**config.mk**
```make
export PLATFORM = ihp-sg13g2
export DESIGN_NAME = filter_sched
export DESIGN_NICKNAME = d
export VERILOG_FILES = /design/src/rtl/filter_sched_pkg.sv /design/src/rtl/filter_rr_arb.sv /design/src/rtl/filter_sched.sv
export SDC_FILE = /design/constraint.sdc
export NUM_CORES = 1
export LEC_CHECK = 0
export BUFFER_PORTS_ARGS = -buffer_cell sg13g2_buf_1
export CORE_MARGIN = 20
export CORE_UTILIZATION = 40
export DETAILED_ROUTE_END_ITERATION = 10
export GPL_ROUTABILITY_DRIVEN = 0
export GPL_TIMING_DRIVEN = 0
export PLACE_DENSITY = 0.57
export SYNTH_ARGS = -nofsm -noshare
export SYNTH_HDL_FRONTEND = slang
export SYNTH_HIERARCHICAL = 1
export SYNTH_SLANG_ARGS = --single-unit
```
**constraint.sdc**
```tcl
create_clock -name clk -period 1.8 [get_ports clk]
set_input_delay 0.18 -clock clk [delete_from_list [all_inputs] [get_ports clk]]
set_output_delay 0.18 -clock clk [all_outputs]
set_load 0.05 [all_outputs]
```
**src/rtl/filter_sched_pkg.sv**
```systemverilog
// Shared types and defaults for the filter scheduler: FSM encoding, counter
// widths, parameter defaults and the two-source round-robin pick rule.
package filter_sched_pkg;

  typedef enum logic [1:0] {
    ST_IDLE  = 2'd0,
    ST_LOAD  = 2'd1,
    ST_BURST = 2'd2,
    ST_WAIT  = 2'd3
  } state_t;

  localparam int FRAME_PIX_DEF = 25;
  localparam int NUM_RES_DEF   = 9;
  localparam int WD_LIMIT_DEF  = 64;

  localparam int PIX_IDX_W = 5;
  localparam int RES_CNT_W = 4;
  localparam int PIX_W     = 8;
  localparam int RES_W     = 16;

  localparam logic SRC0 = 1'b0;
  localparam logic SRC1 = 1'b1;

  // On a tie the source that did not win last time gets the grant.
  function automatic logic rr_pick(input logic req0, input logic req1, input logic last_gnt);
    logic g;
    if (req0 && req1) begin
      g = ~last_gnt;
    end else if (req1) begin
      g = SRC1;
    end else begin
      g = SRC0;
    end
    return g;
  endfunction

endpackage

```
**src/rtl/filter_rr_arb.sv**
```systemverilog
// Two-source round-robin arbiter; remembers the last granted source so a
// tie alternates between sources. Reset leaves source 1 as last winner.
module filter_rr_arb
  import filter_sched_pkg::*;
(
  input  logic clk,
  input  logic rst,
  input  logic req0,
  input  logic req1,
  input  logic take,
  output logic gnt
);

  logic last_r;
  logic gnt_s;

  // Grant decision for the current request pair.
  always_comb begin
    gnt_s = rr_pick(req0, req1, last_r);
  end

  assign gnt = gnt_s;

  // Last-winner history, updated only when the grant is actually taken.
  always_ff @(posedge clk or negedge rst) begin
    if (!rst) begin
      last_r <= SRC1;
    end else if (take) begin
      last_r <= gnt_s;
    end else begin
      last_r <= last_r;
    end
  end

endmodule

```
**src/rtl/filter_sched.sv**
```systemverilog
// Frame scheduler for a 5x5 filter engine: buffers one frame from the granted
// source, bursts it to the engine, then collects results under a watchdog.
module filter_sched
  import filter_sched_pkg::*;
#(
  parameter int FRAME_PIX = FRAME_PIX_DEF,
  parameter int NUM_RES   = NUM_RES_DEF,
  parameter int WD_LIMIT  = WD_LIMIT_DEF
) (
  input  logic             clk,
  input  logic             rst,
  input  logic [PIX_W-1:0] s0_din,
  input  logic [PIX_W-1:0] s1_din,
  input  logic             s0_valid,
  input  logic             s1_valid,
  output logic             s0_ready,
  output logic             s1_ready,
  output logic [PIX_W-1:0] eng_din,
  output logic             eng_valid,
  input  logic             eng_fill_now,
  input  logic [RES_W-1:0] eng_dout,
  input  logic             eng_res_valid,
  output logic [RES_W-1:0] res_data,
  output logic             res_src,
  output logic             res_valid,
  output logic             frame_done,
  output logic             wd_err
);

  localparam int WD_W = $clog2(WD_LIMIT + 1);

  state_t state_r, state_n_s;

  logic                 grant_r, grant_n_s, arb_gnt_s, arb_take_s;
  logic [PIX_IDX_W-1:0] wr_idx_r, rd_idx_r;
  logic                 burst_on_r;
  logic [RES_CNT_W-1:0] res_cnt_r;
  logic [WD_W-1:0]      wd_cnt_r;
  logic [PIX_W-1:0]     pix_mem_r [FRAME_PIX];

  logic             src_valid_s, src_ready_s;
  logic [PIX_W-1:0] src_din_s;
  logic             wr_fire_s, last_wr_s, beat_s, burst_done_s;
  logic             res_take_s, last_res_s, wd_hit_s;

  logic             s0_ready_r, s1_ready_r, eng_valid_r, res_src_r;
  logic             res_valid_r, frame_done_r, wd_err_r;
  logic [PIX_W-1:0] eng_din_r;
  logic [RES_W-1:0] res_data_r;

  logic             s0_ready_n_s, s1_ready_n_s, eng_valid_n_s, res_src_n_s;
  logic             res_valid_n_s, frame_done_n_s, wd_err_n_s;
  logic [PIX_W-1:0] eng_din_n_s;
  logic [RES_W-1:0] res_data_n_s;

  filter_rr_arb u_arb (
    .clk  (clk),
    .rst  (rst),
    .req0 (s0_valid),
    .req1 (s1_valid),
    .take (arb_take_s),
    .gnt  (arb_gnt_s)
  );

  // Event decode shared by the FSM, counters and output logic.
  always_comb begin
    arb_take_s   = (state_r == ST_IDLE) && (s0_valid || s1_valid);
    grant_n_s    = arb_take_s ? arb_gnt_s : grant_r;
    src_valid_s  = grant_r ? s1_valid : s0_valid;
    src_din_s    = grant_r ? s1_din : s0_din;
    src_ready_s  = grant_r ? s1_ready_r : s0_ready_r;
    wr_fire_s    = (state_r == ST_LOAD) && src_ready_s && src_valid_s;
    last_wr_s    = wr_fire_s && (wr_idx_r == PIX_IDX_W'(FRAME_PIX - 1));
    // Once the burst has started it runs to completion regardless of fill_now.
    beat_s       = (state_r == ST_BURST) && (rd_idx_r != PIX_IDX_W'(FRAME_PIX)) &&
                   (burst_on_r || eng_fill_now);
    burst_done_s = (state_r == ST_BURST) && (rd_idx_r == PIX_IDX_W'(FRAME_PIX));
    res_take_s   = (state_r == ST_WAIT) && eng_res_valid;
    last_res_s   = res_take_s && (res_cnt_r == RES_CNT_W'(NUM_RES - 1));
    wd_hit_s     = (state_r == ST_WAIT) && !eng_res_valid &&
                   (wd_cnt_r == WD_W'(WD_LIMIT - 1));
  end

  // FSM state register.
  always_ff @(posedge clk or negedge rst) begin
    if (!rst) begin
      state_r <= ST_IDLE;
    end else begin
      state_r <= state_n_s;
    end
  end

  // FSM next-state logic.
  always_comb begin
    state_n_s = state_r;
    case (state_r)
      ST_IDLE: begin
        if (s0_valid || s1_valid) state_n_s = ST_LOAD;
        else                      state_n_s = ST_IDLE;
      end
      ST_LOAD: begin
        if (last_wr_s) state_n_s = ST_BURST;
        else           state_n_s = ST_LOAD;
      end
      ST_BURST: begin
        if (burst_done_s) state_n_s = ST_WAIT;
        else              state_n_s = ST_BURST;
      end
      ST_WAIT: begin
        if (last_res_s)    state_n_s = ST_IDLE;
        else if (wd_hit_s) state_n_s = ST_IDLE;
        else               state_n_s = ST_WAIT;
      end
      default: state_n_s = ST_IDLE;
    endcase
  end

  // FSM output logic: next values for the registered outputs.
  always_comb begin
    s0_ready_n_s   = (state_n_s == ST_LOAD) && (grant_n_s == SRC0);
    s1_ready_n_s   = (state_n_s == ST_LOAD) && (grant_n_s == SRC1);
    eng_valid_n_s  = beat_s;
    if (beat_s) begin
      eng_din_n_s = pix_mem_r[rd_idx_r];
    end else begin
      eng_din_n_s = {PIX_W{1'b0}};
    end
    res_valid_n_s  = res_take_s;
    if (res_take_s) begin
      res_data_n_s = eng_dout;
      res_src_n_s  = grant_r;
    end else begin
      res_data_n_s = res_data_r;
      res_src_n_s  = res_src_r;
    end
    frame_done_n_s = last_res_s;
    wd_err_n_s     = wd_err_r || wd_hit_s;
  end

  // Registered outputs.
  always_ff @(posedge clk or negedge rst) begin
    if (!rst) begin
      s0_ready_r   <= 1'b0;
      s1_ready_r   <= 1'b0;
      eng_valid_r  <= 1'b0;
      eng_din_r    <= {PIX_W{1'b0}};
      res_valid_r  <= 1'b0;
      res_data_r   <= {RES_W{1'b0}};
      res_src_r    <= 1'b0;
      frame_done_r <= 1'b0;
      wd_err_r     <= 1'b0;
    end else begin
      s0_ready_r   <= s0_ready_n_s;
      s1_ready_r   <= s1_ready_n_s;
      eng_valid_r  <= eng_valid_n_s;
      eng_din_r    <= eng_din_n_s;
      res_valid_r  <= res_valid_n_s;
      res_data_r   <= res_data_n_s;
      res_src_r    <= res_src_n_s;
      frame_done_r <= frame_done_n_s;
      wd_err_r     <= wd_err_n_s;
    end
  end

  // Grant, fill/read indices, result count and watchdog counter.
  always_ff @(posedge clk or negedge rst) begin
    if (!rst) begin
      grant_r    <= 1'b0;
      wr_idx_r   <= {PIX_IDX_W{1'b0}};
      rd_idx_r   <= {PIX_IDX_W{1'b0}};
      burst_on_r <= 1'b0;
      res_cnt_r  <= {RES_CNT_W{1'b0}};
      wd_cnt_r   <= {WD_W{1'b0}};
    end else begin
      grant_r <= grant_n_s;
      if (arb_take_s) begin
        wr_idx_r  <= {PIX_IDX_W{1'b0}};
        res_cnt_r <= {RES_CNT_W{1'b0}};
      end else begin
        if (wr_fire_s) wr_idx_r <= wr_idx_r + PIX_IDX_W'(1);
        else           wr_idx_r <= wr_idx_r;
        if (res_take_s) res_cnt_r <= res_cnt_r + RES_CNT_W'(1);
        else            res_cnt_r <= res_cnt_r;
      end
      if (last_wr_s) begin
        rd_idx_r   <= {PIX_IDX_W{1'b0}};
        burst_on_r <= 1'b0;
      end else if (beat_s) begin
        rd_idx_r   <= rd_idx_r + PIX_IDX_W'(1);
        burst_on_r <= 1'b1;
      end else begin
        rd_idx_r   <= rd_idx_r;
        burst_on_r <= burst_on_r;
      end
      // Zero outside WAIT, so it is already clear on entry; restarts on each result.
      if ((state_r == ST_WAIT) && !eng_res_valid) wd_cnt_r <= wd_cnt_r + WD_W'(1);
      else                                        wd_cnt_r <= {WD_W{1'b0}};
    end
  end

  // Frame buffer; contents are don't-care after reset.
  always_ff @(posedge clk) begin
    if (wr_fire_s) begin
      pix_mem_r[wr_idx_r] <= src_din_s;
    end else begin
      pix_mem_r[wr_idx_r] <= pix_mem_r[wr_idx_r];
    end
  end

  assign s0_ready   = s0_ready_r;
  assign s1_ready   = s1_ready_r;
  assign eng_valid  = eng_valid_r;
  assign eng_din    = eng_din_r;
  assign res_valid  = res_valid_r;
  assign res_data   = res_data_r;
  assign res_src    = res_src_r;
  assign frame_done = frame_done_r;
  assign wd_err     = wd_err_r;

endmodule

```
==> qor.tcl, run 1 <==
set qor(irDropWorstVdd_mv) 9.38
set qor(power.switching_fraction_pct) 21.4
set qor(chipHeight_um) 274
set qor(hold_viol) 0
set qor(number_of_i_o_port_buffers) 68
set qor(route.vias.total) 7635
set qor(finish.utilization_pct) 49.2
set qor(cts.clk_slew.worst_paths_ps) 30
set qor(h-tree-depth) 3
set qor(post_route_cells_drive_above_1_share_pct) 10.2
set qor(number_of_antenna_violations_at_the_first_check_in_global_routing) 0
set qor(worst-r2r-cell-count) 9
set qor(ys_top_cells_by_area) {sg13g2_dfrbpq_1, sg13g2_mux2_1, sg13g2_mux4_1}
set qor(power.share.sequential_pct) 52.4
set qor(crit_fanout) 8
set qor(design.die.area_um2) 75200
set qor(fp.dieW_um) 274
set qor(first_global_vias) 8349
set qor(seq_area_frac_synth_pct) 57.4
set qor(r2r_setup_slack_ps) 90
set qor(grt_use_metal2_pct) 17.7
set qor(yosysTopAreaCell) {sg13g2_dfrbpq_1}
set qor(track_usage_pct) 7.71
set qor(period_needed_ps) 1710
set qor(yosys_synthesis_warning_count) 4
set qor(cellInternalPower_uw) 16300
set qor(syn_area_per_cell_um2) 23.6
set qor(synth.distinct_cells) 34
set qor(dp.final_hpwl_mm) 33.3
set qor(ff_latch_area_um2) 12600
set qor(fmax_mhz) 586
set qor(post-route-drc-count) 0
set qor(worstMarginPinSlew_ps) 340
set qor(slew-limit-headroom_pct) 86.4
set qor(detail_route.first_pass.iterations) 4
set qor(cap_violations) 0
set qor(tritoncts_clock_tree) {built}
set qor(cts.path.max_buffers) 3
set qor(tritoncts_num_sinks) 257
set qor(psw_uw) 4450
set qor(post_dp_cell_area_um2) 24300
set qor(setup_viol_count_final) 0
set qor(clock_power_share_pct) 26.4
set qor(p_comb_share_pct) 21.2
set qor(fin_area_um2) 26500
set qor(start_util_pct) 40.7
set qor(final_max_slew_viol_count) 0
set qor(core-area_um2) 53900
set qor(metal4_usage_pct) 0.204
set qor(tritoncts.num_buffers) 42
set qor(n_fill_cell) 2941
set qor(avgRoutedWirePerCell_um) 34.0
set qor(crit_path_end_kind) {flop}
set qor(placement.setup.worst_slack_ps) -422
set qor(setup.worst_path.start) {rd_idx_r[1]$_DFFE_PN0P_}
set qor(globalRoute.busiestLayer) {Metal2}
set qor(setup.worst_path.class) {flop to flop}
set qor(n_tap_cell) 0
set qor(layout_net_count) 1339
set qor(final.setup_skew_ps) 9.96
set qor(multiInputGateArea_um2) 8300
set qor(grt_start_max_net_pins) 9
set qor(grt_remaining_overflow) 0
set qor(setup_crit_end) {eng_din[7]$_DFF_PN0_}
set qor(postSynthCellCount) 931
set qor(pin_count) 69
set qor(diodes) 0
set qor(finalWirelength_mm) 44.4
set qor(timing.hold.worst.class) {input pin to flop}
set qor(reg2reg_to) {eng_din[7]$_DFF_PN0_}
set qor(synthDominantCellAreaShare_pct) 57.4
set qor(max_fanout_violation_count) 0
set qor(worst_r2r_startpoint) {rd_idx_r[1]$_DFFE_PN0P_}
set qor(synth_seq_cells) 257
set qor(drt-initial-drc-count) 295
set qor(final.period_utilization_pct) 94.9
set qor(per_cell_via_count_in_the_routed_design) 5.84
set qor(insertion_delay_ps) 310
set qor(timing.critical_path.arrival_ps) 1890
set qor(required_ps) 1990
set qor(antenna_violating_nets_left) 0
set qor(cellPowerDensity_nw_per_um2) 782
set qor(global_route_wire_length_before_repair_mm) 65.3
set qor(clock_tree.root_cell) {sg13g2_buf_8}
set qor(core.rowCount) 61
set qor(type_of_element_launching_the_critical_path) {flop}
set qor(synth.cell_area_um2) 21900
set qor(area.growth.synth_to_final_pct) 20.8
set qor(total_leakage_power_uw) 1.89
set qor(grt_use_metal3_pct) 13.4
set qor(outcome) {completed}
set qor(setup_ws_ps) 92.5
-- power by group through the flow --
stage	clock network, uW	logic, uW	registers, uW
2_1_floorplan	0	3060	10900
4_1_cts	5520	4410	10900
3_5_place_dp	0	4360	10900
6_report	5470	4390	10900
5_1_grt	5720	4780	11000
3_3_place_gp	0	4180	10900
-- critical path, cell delays in order, from the launching register on --
cell and delay (ps):
sg13g2_dfrbpq_1 170, sg13g2_buf_2 90, sg13g2_buf_2 110, sg13g2_buf_2 160, sg13g2_buf_4 140, sg13g2_buf_1 210, sg13g2_o21ai_1 150, sg13g2_mux4_1 260
sg13g2_mux4_1 240, sg13g2_nor2_1 60
-- cell type report --
cell class	instances	share of cell area [%]
buffer	91	3.68
clock buffer	50	7.82
clock inverter	1	0.0205
inverter	16	0.356
multi-input combinational	566	31.3
sequential	257	47.5
tie	200	5.47
timing repair buffer	127	3.86
-- logic make-up after synthesis --
logic type | after synthesis | share of synthesized area, %
muxes | 262 | 25.1
DFF | 257 | 57.4
and+or+nand+nor | 237 | 9.33
buffers and inverters | 107 | 4.80
AOI/OAI and AO/OA | 50 | 2.20
xor gates and xnor gates | 17 | 1.12
other | 1 | 0.0331
-- per-layer routing --
| layer | part of all wire, % | wire, um | up-vias |
|---|---|---|---|
| Metal5 | 0 | 0 | - |
| Metal4 | 2.7 | 1200 | 0 |
| Metal3 | 48 | 21500 | 85 |
| Metal2 | 49 | 21700 | 3508 |
| Metal1 | - | - | 4042 |
-- cell usage after synthesis (all sizes together) --
cell,instances
nor2b,12
nand2,54
and2,15
xor2,10
xnor2,7
nand2b,50
mux2,224
inv,16
nand3b,2
a22oi,4
nor3,9
tiehi,1
a221oi,3
or2,5
a21oi,15
nor4,4
nand4,10
buf,91
o21ai,28
nor2,39
dfrbpq,257
and3,2
nand3,35
mux4,38
-- how the worst min path moves through the flow --
stage	endpoint	depth (start not counted)	start
global placement	pix_mem_r[24][5]$_DFFE_PP_	2	pix_mem_r[24][5]$_DFFE_PP_
finish	res_data[6]$_DFFE_PN0P_	2	eng_dout[6]
CTS	res_data[6]$_DFFE_PN0P_	2	eng_dout[6]
global route	res_data[6]$_DFFE_PN0P_	2	eng_dout[6]
floorplan	pix_mem_r[24][0]$_DFFE_PP_	2	pix_mem_r[24][0]$_DFFE_PP_
detailed placement	pix_mem_r[24][5]$_DFFE_PP_	2	pix_mem_r[24][5]$_DFFE_PP_
-- repair_timing --
action,CTS,global route
pin swaps,3,3
endpoints found under the setup margin,12,5
hold buffers,0,0
setup buffers,0,0
resized for setup,18,14
-- flip-flops by register name, indices dropped and copies added, names as in the netlist, 2 cells and up --
signal,flops
res_cnt_r,4
eng_din,8
pix_mem_r,200
state_r,2
res_data,16
wr_idx_r,5
wd_cnt_r,7
rd_idx_r,5
-- placed cells by master, fill, tap and decap left out, types with 38 or more instances in the layout --
cell	n
sg13g2_dfrbpq_1	257
sg13g2_nand2b_1	50
sg13g2_buf_16	41
sg13g2_mux4_1	38
sg13g2_mux2_1	224
sg13g2_tiehi	200
sg13g2_buf_1	145
sg13g2_nor2_1	39
sg13g2_nand2_1	52
sg13g2_buf_4	39
-- stage by stage --
step	instances	hold slack [ps]	TNS (ps)	total power, uW
floorplan	1130	269	0	14000
global placement	1198	284	-4140	15100
detailed placement	1257	287	-2630	15300
CTS	1308	24.7	0	20800
global route	1308	22.8	-1.15	21500
finish	1308	57.4	0	20700
(Power assumes the default switching activity.)
==> run 2: changes to the inputs <==
--- a/config.mk
+++ b/config.mk
@@ -6,11 +6,13 @@
 export NUM_CORES = 1
 export LEC_CHECK = 0
 export BUFFER_PORTS_ARGS = -buffer_cell sg13g2_buf_1
+export CORE_ASPECT_RATIO = 0.5
 export CORE_MARGIN = 20
 export CORE_UTILIZATION = 40
 export DETAILED_ROUTE_END_ITERATION = 10
 export GPL_ROUTABILITY_DRIVEN = 0
 export GPL_TIMING_DRIVEN = 0
+export MAX_ROUTING_LAYER = Metal4
 export PLACE_DENSITY = 0.57
 export SYNTH_ARGS = -nofsm -noshare
 export SYNTH_HDL_FRONTEND = slang
==> run 2 against run 1 <==
Clock power increased by 7.7%. Global-route usage is 3.2 points higher. Die area grew 1.5%. Wire length is 3.5% higher. Combinational power is essentially flat. Non-clock buffer count unchanged. Register-to-register slack is essentially flat. Cell area rose by 0.70%. Setup slack improved by 3.2 ps. Count of clock-buffer cells in the layout unchanged. Clock skew barely moved. Cell count did not move.
==> qor.tcl, run 2 (synthesis results as in run 1) <==
set qor(chipHeight_um) 206 ;# -25%
set qor(setup.worst_path.class) {flop to flop}
set qor(final_max_slew_viol_count) 0 ;# unchanged
set qor(n_fill_cell) 2911 ;# -1.0%
set qor(cts_hold_fix_bufs) 0 ;# unchanged
set qor(per_cell_via_count_in_the_routed_design) 5.91 ;# +1.2%
set qor(design.die.area_um2) 76300 ;# +1.5%
set qor(largest_reg_flops) 200 ;# unchanged
set qor(grt_start_max_net_pins) 9 ;# unchanged
set qor(cap_violations) 0 ;# unchanged
set qor(tritoncts.num_buffers) 42 ;# unchanged
set qor(timing.hold.worst.start) {eng_dout[5]}
set qor(track_usage_pct) 10.9 ;# +3.2 points
set qor(irDropWorstVdd_mv) 10.7 ;# +15%
set qor(ff_latch_area_um2) 12600 ;# unchanged
set qor(layout_net_count) 1339 ;# unchanged
set qor(worst_r2r_startpoint) {rd_idx_r[0]$_DFFE_PN0P_}
set qor(pin_count) 69 ;# unchanged
set qor(setup_viol_count_final) 0 ;# unchanged
set qor(global_route_wire_length_before_repair_mm) 67.4 ;# +3.3%
set qor(required_ps) 1940 ;# -50 ps
set qor(finalWirelength_mm) 45.9 ;# +3.5%
set qor(cts.path.max_buffers) 3 ;# unchanged
set qor(avgRoutedWirePerCell_um) 35.1 ;# +3.5%
set qor(final.setup_skew_ps) 10.3 ;# +0.389 ps
set qor(diodes) 0 ;# unchanged
set qor(layout_commonest_cell) {sg13g2_dfrbpq_1}
set qor(fmax_mhz) 587 ;# +0.19%
set qor(post_cts.repair.setup_buffers) 0 ;# unchanged
set qor(period_needed_ps) 1700 ;# -3.23 ps
set qor(cts.clk_slew.worst_paths_ps) 20 ;# about the same
set qor(finish.utilization_pct) 49.7 ;# +0.48 points
set qor(outcome) {completed}
set qor(worstMarginPinSlew_ps) 417 ;# +76.7 ps
set qor(grt_remaining_overflow) 0 ;# unchanged
set qor(slew-limit-headroom_pct) 83.4 ;# -3.1 points
set qor(timing.hold.worst.class) {input pin to flop}
set qor(first_global_vias) 8543 ;# +2.3%
set qor(crit_fanout) 8 ;# unchanged
set qor(tritoncts_num_sinks) 257 ;# unchanged
set qor(number_of_antenna_violations_at_the_first_check_in_global_routing) 0 ;# unchanged
set qor(cellPowerDensity_nw_per_um2) 794 ;# +1.5%
set qor(final.period_utilization_pct) 94.7 ;# -0.18 points
set qor(route.vias.total) 7728 ;# +1.2%
set qor(max_fanout_violation_count) 0 ;# unchanged
set qor(setup.worst_path.start) {rd_idx_r[0]$_DFFE_PN0P_}
set qor(n_tap_cell) 0 ;# unchanged
set qor(post_route_cells_drive_above_1_share_pct) 10.2 ;# unchanged
set qor(crit_path_end_kind) {flop}
set qor(dp.final_hpwl_mm) 34.4 ;# +3.4%
set qor(total_leakage_power_uw) 1.88 ;# -0.86%
set qor(setup_tns_ps) 0 ;# unchanged
set qor(detail_route.first_pass.iterations) 4 ;# unchanged
set qor(grt_setup_unrepaired) {no}
set qor(area.growth.synth_to_final_pct) 21.7
set qor(h-tree-depth) 3 ;# unchanged
set qor(final.hold.worst_slack_ps) 104 ;# +46.6 ps
set qor(tritoncts_clock_tree) {built}
set qor(drt-initial-drc-count) 259 ;# -12%
set qor(multiInputGateArea_um2) 8290 ;# about the same
set qor(timing.critical_path.arrival_ps) 1840 ;# -50 ps
set qor(insertion_delay_ps) 270 ;# -40 ps
set qor(mostFrequentLayoutCells) {sg13g2_dfrbpq_1, sg13g2_mux2_1, sg13g2_tiehi, sg13g2_buf_1, sg13g2_nand2_1}
set qor(antenna_violating_nets_left) 0 ;# unchanged
set qor(type_of_element_launching_the_critical_path) {flop}
set qor(number_of_i_o_port_buffers) 68 ;# unchanged
set qor(start_util_pct) 40.8 ;# +0.11 points
set qor(largest-register) {pix_mem_r}
set qor(hold_viol) 0 ;# unchanged
set qor(core.rowCount) 43 ;# -30%
set qor(core-area_um2) 53800 ;# -0.27%
set qor(post-route-drc-count) 0 ;# unchanged
set qor(clock_tree.root_cell) {sg13g2_buf_16}
set qor(fp.dieW_um) 371 ;# +35%
set qor(report.power.total_uw) 21200 ;# +2.2%
==> run 2: cell types whose count changed in the layout (fill, tap and decap cells not counted) <==
cell	before	now
sg13g2_buf_4	39	33
sg13g2_a21oi_2	1	2
sg13g2_buf_2	29	33
sg13g2_a21oi_1	14	13
sg13g2_nor4_2	1	0
sg13g2_buf_16	41	50
sg13g2_buf_8	14	7
sg13g2_nor4_1	3	4
==> run 2: repair_timing <==
| item | in CTS | in global routing |
|---|---|---|
| pin swaps | 2 | 3 |
| endpoints found under the setup margin | 10 | 21 |
| gates resized for setup | 21 | 9 |
==> run 2: path summary, 6_finish.rpt <==
kind	end	slack (ps)	cells past startpoint
min reg2reg	pix_mem_r[24][7]$_DFFE_PP_	300	2
max	eng_din[4]$_DFF_PN0_	100	10
min in group asynchronous	wd_cnt_r[1]$_DFF_PN0_	340	2
min	res_data[5]$_DFFE_PN0P_	100	2
max reg2reg	eng_din[4]$_DFF_PN0_	100	10
max in group asynchronous	res_data[8]$_DFFE_PN0P_	950	4
==> run 2: layer usage <==
metal	wire length [um]	up-vias	GRT usage, %
Metal5	0	-	-
Metal4	646	0	0.0507
Metal1	-	4052	-
Metal2	21900	3599	17.0
Metal3	23400	77	14.7
==> run 2: through the flow <==
step / worst slack [ps] / area (um^2) / instances
2_1_floorplan: 548 / 23400 / 1130
3_3_place_gp: -24.3 / 23900 / 1198
6_report: 95.7 / 26700 / 1308
4_1_cts: 6.46 / 26600 / 1308
5_1_grt: 8.14 / 26700 / 1308
3_5_place_dp: -806 / 24300 / 1257
==> run 2: where the power goes <==
group / switching (uW) / total, uW / internal, uW
clock: 1850 / 5890 / 4040
sequential: 599 / 10900 / 10300
combinational: 2090 / 4420 / 2330
==> run 2: final cells by class <==
cell class                      instances  share of cell area (%)
Sequential cell                       257                    47.2
Multi-Input combinational cell        566                    31.1
Clock buffer                           50                    8.49
Tie cell                              200                    5.44
Timing Repair Buffer                  127                    3.85
Buffer                                 91                    3.63
Inverter                               16                   0.353
Clock inverter                          1                  0.0204
==> run 2: worst max-delay path, cell delays in order (launching register included) <==
cell	delay (ps)
sg13g2_dfrbpq_1	190
sg13g2_buf_8	110
sg13g2_buf_8	90
sg13g2_buf_4	150
sg13g2_buf_2	170
sg13g2_buf_2	180
sg13g2_nand2_1	70
sg13g2_nand3_1	80
sg13g2_nand4_1	210
sg13g2_mux4_1	250
sg13g2_nor2_1	60
==> run 3: changes to the inputs <==
--- a/config.mk
+++ b/config.mk
@@ -13,7 +13,7 @@
 export GPL_ROUTABILITY_DRIVEN = 0
 export GPL_TIMING_DRIVEN = 0
 export MAX_ROUTING_LAYER = Metal4
-export PLACE_DENSITY = 0.57
+export PLACE_DENSITY_LB_ADDON = 0.08
 export SYNTH_ARGS = -nofsm -noshare
 export SYNTH_HDL_FRONTEND = slang
 export SYNTH_HIERARCHICAL = 1
==> run 3 against run 2 <==
Flip-flop and latch count unchanged. Via count decreased by 0.87%. Worst hold slack improved by 0.79 ps. Setup slack improved by 13 ps. Wire length decreased by 0.90%. Register-to-register slack about the same.
==> qor.tcl, run 3 (synthesis results as in run 1) <==
set qor(crit_chain) {buf_8 -> buf_8 -> buf_2 -> buf_2 -> buf_2 -> mux4_1 -> nand2b_1 -> o21ai_1 -> a221oi_1}
set qor(period_needed_ps) 1690 ;# -13.3 ps
set qor(crit_fanout) 8 ;# unchanged
set qor(timing.critical_path.arrival_ps) 1790 ;# -50 ps
set qor(n_tap_cell) 0 ;# unchanged
set qor(cts.clk_slew.worst_paths_ps) 20 ;# about the same
set qor(cellPowerDensity_nw_per_um2) 796 ;# +0.30%
set qor(fmax_mhz) 591 ;# +0.79%
set qor(slew-limit-headroom_pct) 81.7 ;# -1.7 points
set qor(cts_hold_fix_bufs) 0 ;# unchanged
set qor(tritoncts_num_sinks) 257 ;# unchanged
set qor(outcome) {completed}
set qor(setup_viol_count_final) 0 ;# unchanged
set qor(first_global_vias) 8479 ;# -0.75%
set qor(diodes) 0 ;# unchanged
set qor(clock_tree.root_cell) {sg13g2_buf_16}
set qor(setup.worst_path.class) {flop to flop}
set qor(dp.final_hpwl_mm) 35.0 ;# +1.7%
set qor(placement.setup.worst_slack_ps) -415 ;# +391 ps
set qor(mostFrequentLayoutCells) {sg13g2_dfrbpq_1, sg13g2_mux2_1, sg13g2_tiehi, sg13g2_buf_1, sg13g2_nand2_1}
set qor(irDropWorstVdd_mv) 15.0 ;# +39%
set qor(post-route-drc-count) 0 ;# unchanged
set qor(start_util_pct) 40.8 ;# unchanged
set qor(grt_start_max_net_pins) 9 ;# unchanged
set qor(largest_reg_flops) 200 ;# unchanged
set qor(pin_count) 69 ;# unchanged
set qor(per_cell_via_count_in_the_routed_design) 5.86 ;# -0.79%
set qor(slowest_cell_on_the_critical_path) {sg13g2_a221oi_1}
set qor(track_usage_pct) 10.9 ;# -0.081 points
set qor(tritoncts_clock_tree) {built}
set qor(max_fanout_violation_count) 0 ;# unchanged
set qor(crit_path_max_incr_delay_ps) 220 ;# -30 ps
set qor(worstMarginPinSlew_ps) 460 ;# +42.5 ps
set qor(hold_viol) 0 ;# unchanged
set qor(number_of_i_o_port_buffers) 68 ;# unchanged
set qor(grt_setup_unrepaired) {no}
set qor(detail_route.first_pass.iterations) 4 ;# unchanged
set qor(layout_net_count) 1338 ;# -0.075%
set qor(finalWirelength_mm) 45.5 ;# -0.90%
set qor(report.power.total_uw) 21200 ;# about the same
set qor(grt_remaining_overflow) 0 ;# unchanged
set qor(worst_path_dominant_cell_family) {buffers and inverters}
set qor(final.setup_skew_ps) 7.94 ;# -2.40 ps
set qor(cp_common_cell) {sg13g2_buf_2}
set qor(fp.dieW_um) 371 ;# unchanged
set qor(chipHeight_um) 206 ;# unchanged
set qor(n_fill_cell) 2921 ;# +0.34%
set qor(post_route_cells_drive_above_1_share_pct) 10.1 ;# -0.15 points
set qor(cap_violations) 0 ;# unchanged
set qor(route.vias.total) 7661 ;# -0.87%
set qor(post_cts.repair.setup_buffers) 0 ;# unchanged
set qor(design.die.area_um2) 76300 ;# unchanged
set qor(insertion_delay_ps) 270 ;# about the same
set qor(timing.hold.worst.class) {input pin to flop}
set qor(cts.path.max_buffers) 3 ;# unchanged
set qor(multiInputGateArea_um2) 8290 ;# unchanged
set qor(cp.buffers_inverters) 5 ;# unchanged
set qor(tritoncts.num_buffers) 42 ;# unchanged
set qor(crit_path_end_kind) {flop}
set qor(antenna_violating_nets_left) 0 ;# unchanged
set qor(h-tree-depth) 3 ;# unchanged
set qor(core.rowCount) 43 ;# unchanged
set qor(drt-initial-drc-count) 295 ;# +14%
set qor(type_of_element_launching_the_critical_path) {flop}
set qor(number_of_antenna_violations_at_the_first_check_in_global_routing) 0 ;# unchanged
set qor(total_leakage_power_uw) 1.88 ;# +0.16%
set qor(avgRoutedWirePerCell_um) 34.8 ;# -0.82%
set qor(largest-register) {pix_mem_r}
set qor(setup_ws_ps) 109 ;# +13.3 ps
set qor(core-area_um2) 53800 ;# unchanged
set qor(final_max_slew_viol_count) 0 ;# unchanged
set qor(global_route_wire_length_before_repair_mm) 66.8 ;# -0.98%
set qor(finish.utilization_pct) 49.5 ;# -0.13 points
set qor(layout_commonest_cell) {sg13g2_dfrbpq_1}
set qor(area.growth.synth_to_final_pct) 21.4
set qor(ff_latch_area_um2) 12600 ;# unchanged
set qor(final.period_utilization_pct) 93.9 ;# -0.74 points
set qor(required_ps) 1900 ;# -40 ps
[run 3: cell types whose count changed in the layout (fill, tap and decap cells not counted), sizes merged]
cell | before | now
buf | 268 | 267
[run 3: through the flow]
step / hold slack, ps / TNS, ps / cell area (um^2) / cells
final: 105 / 0 / 26600 / 1307
after global routing: 53.7 / 0 / 26600 / 1307
after CTS: 49.3 / 0 / 26600 / 1307
after detailed placement: 289 / -3190 / 24300 / 1256
after global placement: 280 / -1350 / 23900 / 1198
after floorplan: 269 / 0 / 23400 / 1130
[run 3: path summary, 6_finish.rpt]
| kind | start | end | slack (ps) | cells past startpoint |
|---|---|---|---|---|
| worst min register to register | pix_mem_r[24][4]$_DFFE_PP_ | pix_mem_r[24][4]$_DFFE_PP_ | 300 | 2 |
| worst max-delay path | rd_idx_r[0]$_DFFE_PN0P_ | eng_din[2]$_DFF_PN0_ | 110 | 9 |
| worst min-delay path | eng_dout[10] | res_data[10]$_DFFE_PN0P_ | 100 | 2 |
| min in group asynchronous | rst | rd_idx_r[3]$_DFFE_PN0P_ | 390 | 2 |
| max in group asynchronous | rst | res_cnt_r[1]$_DFFE_PN0P_ | 590 | 5 |
| worst max register to register | rd_idx_r[0]$_DFFE_PN0P_ | eng_din[2]$_DFF_PN0_ | 110 | 9 |
[run 3: timing repair]
| action | CTS | global route |
|---|---|---|
| cloned | 0 | 0 |
| resized for setup | 14 | 6 |
| setup endpoints to repair | 9 | 73 |
| pin swaps | 0 | 1 |
[run 3: area by class of cell]
type / count / area share, %
Inverter: 16 / 0.354
Buffer: 91 / 3.60
Timing Repair Buffer: 126 / 3.63
Tie cell: 200 / 5.45
Clock inverter: 1 / 0.0204
Multi-Input combinational cell: 566 / 31.1
Clock buffer: 50 / 8.52
Sequential cell: 257 / 47.3
[run 3: per-layer routing]
layer | track usage (%) | wire, um | vias to the layer above
Metal1 | - | - | 4042
Metal2 | 16.1 | 20900 | 3542
Metal3 | 15.2 | 24100 | 77
Metal4 | 0.0789 | 569 | 0
Metal5 | - | 0 | -
[run 3: report_power, final]
group	internal, uW	switching, uW
Combinational	2320	2100
Clock	4040	1870
Sequential	10300	600
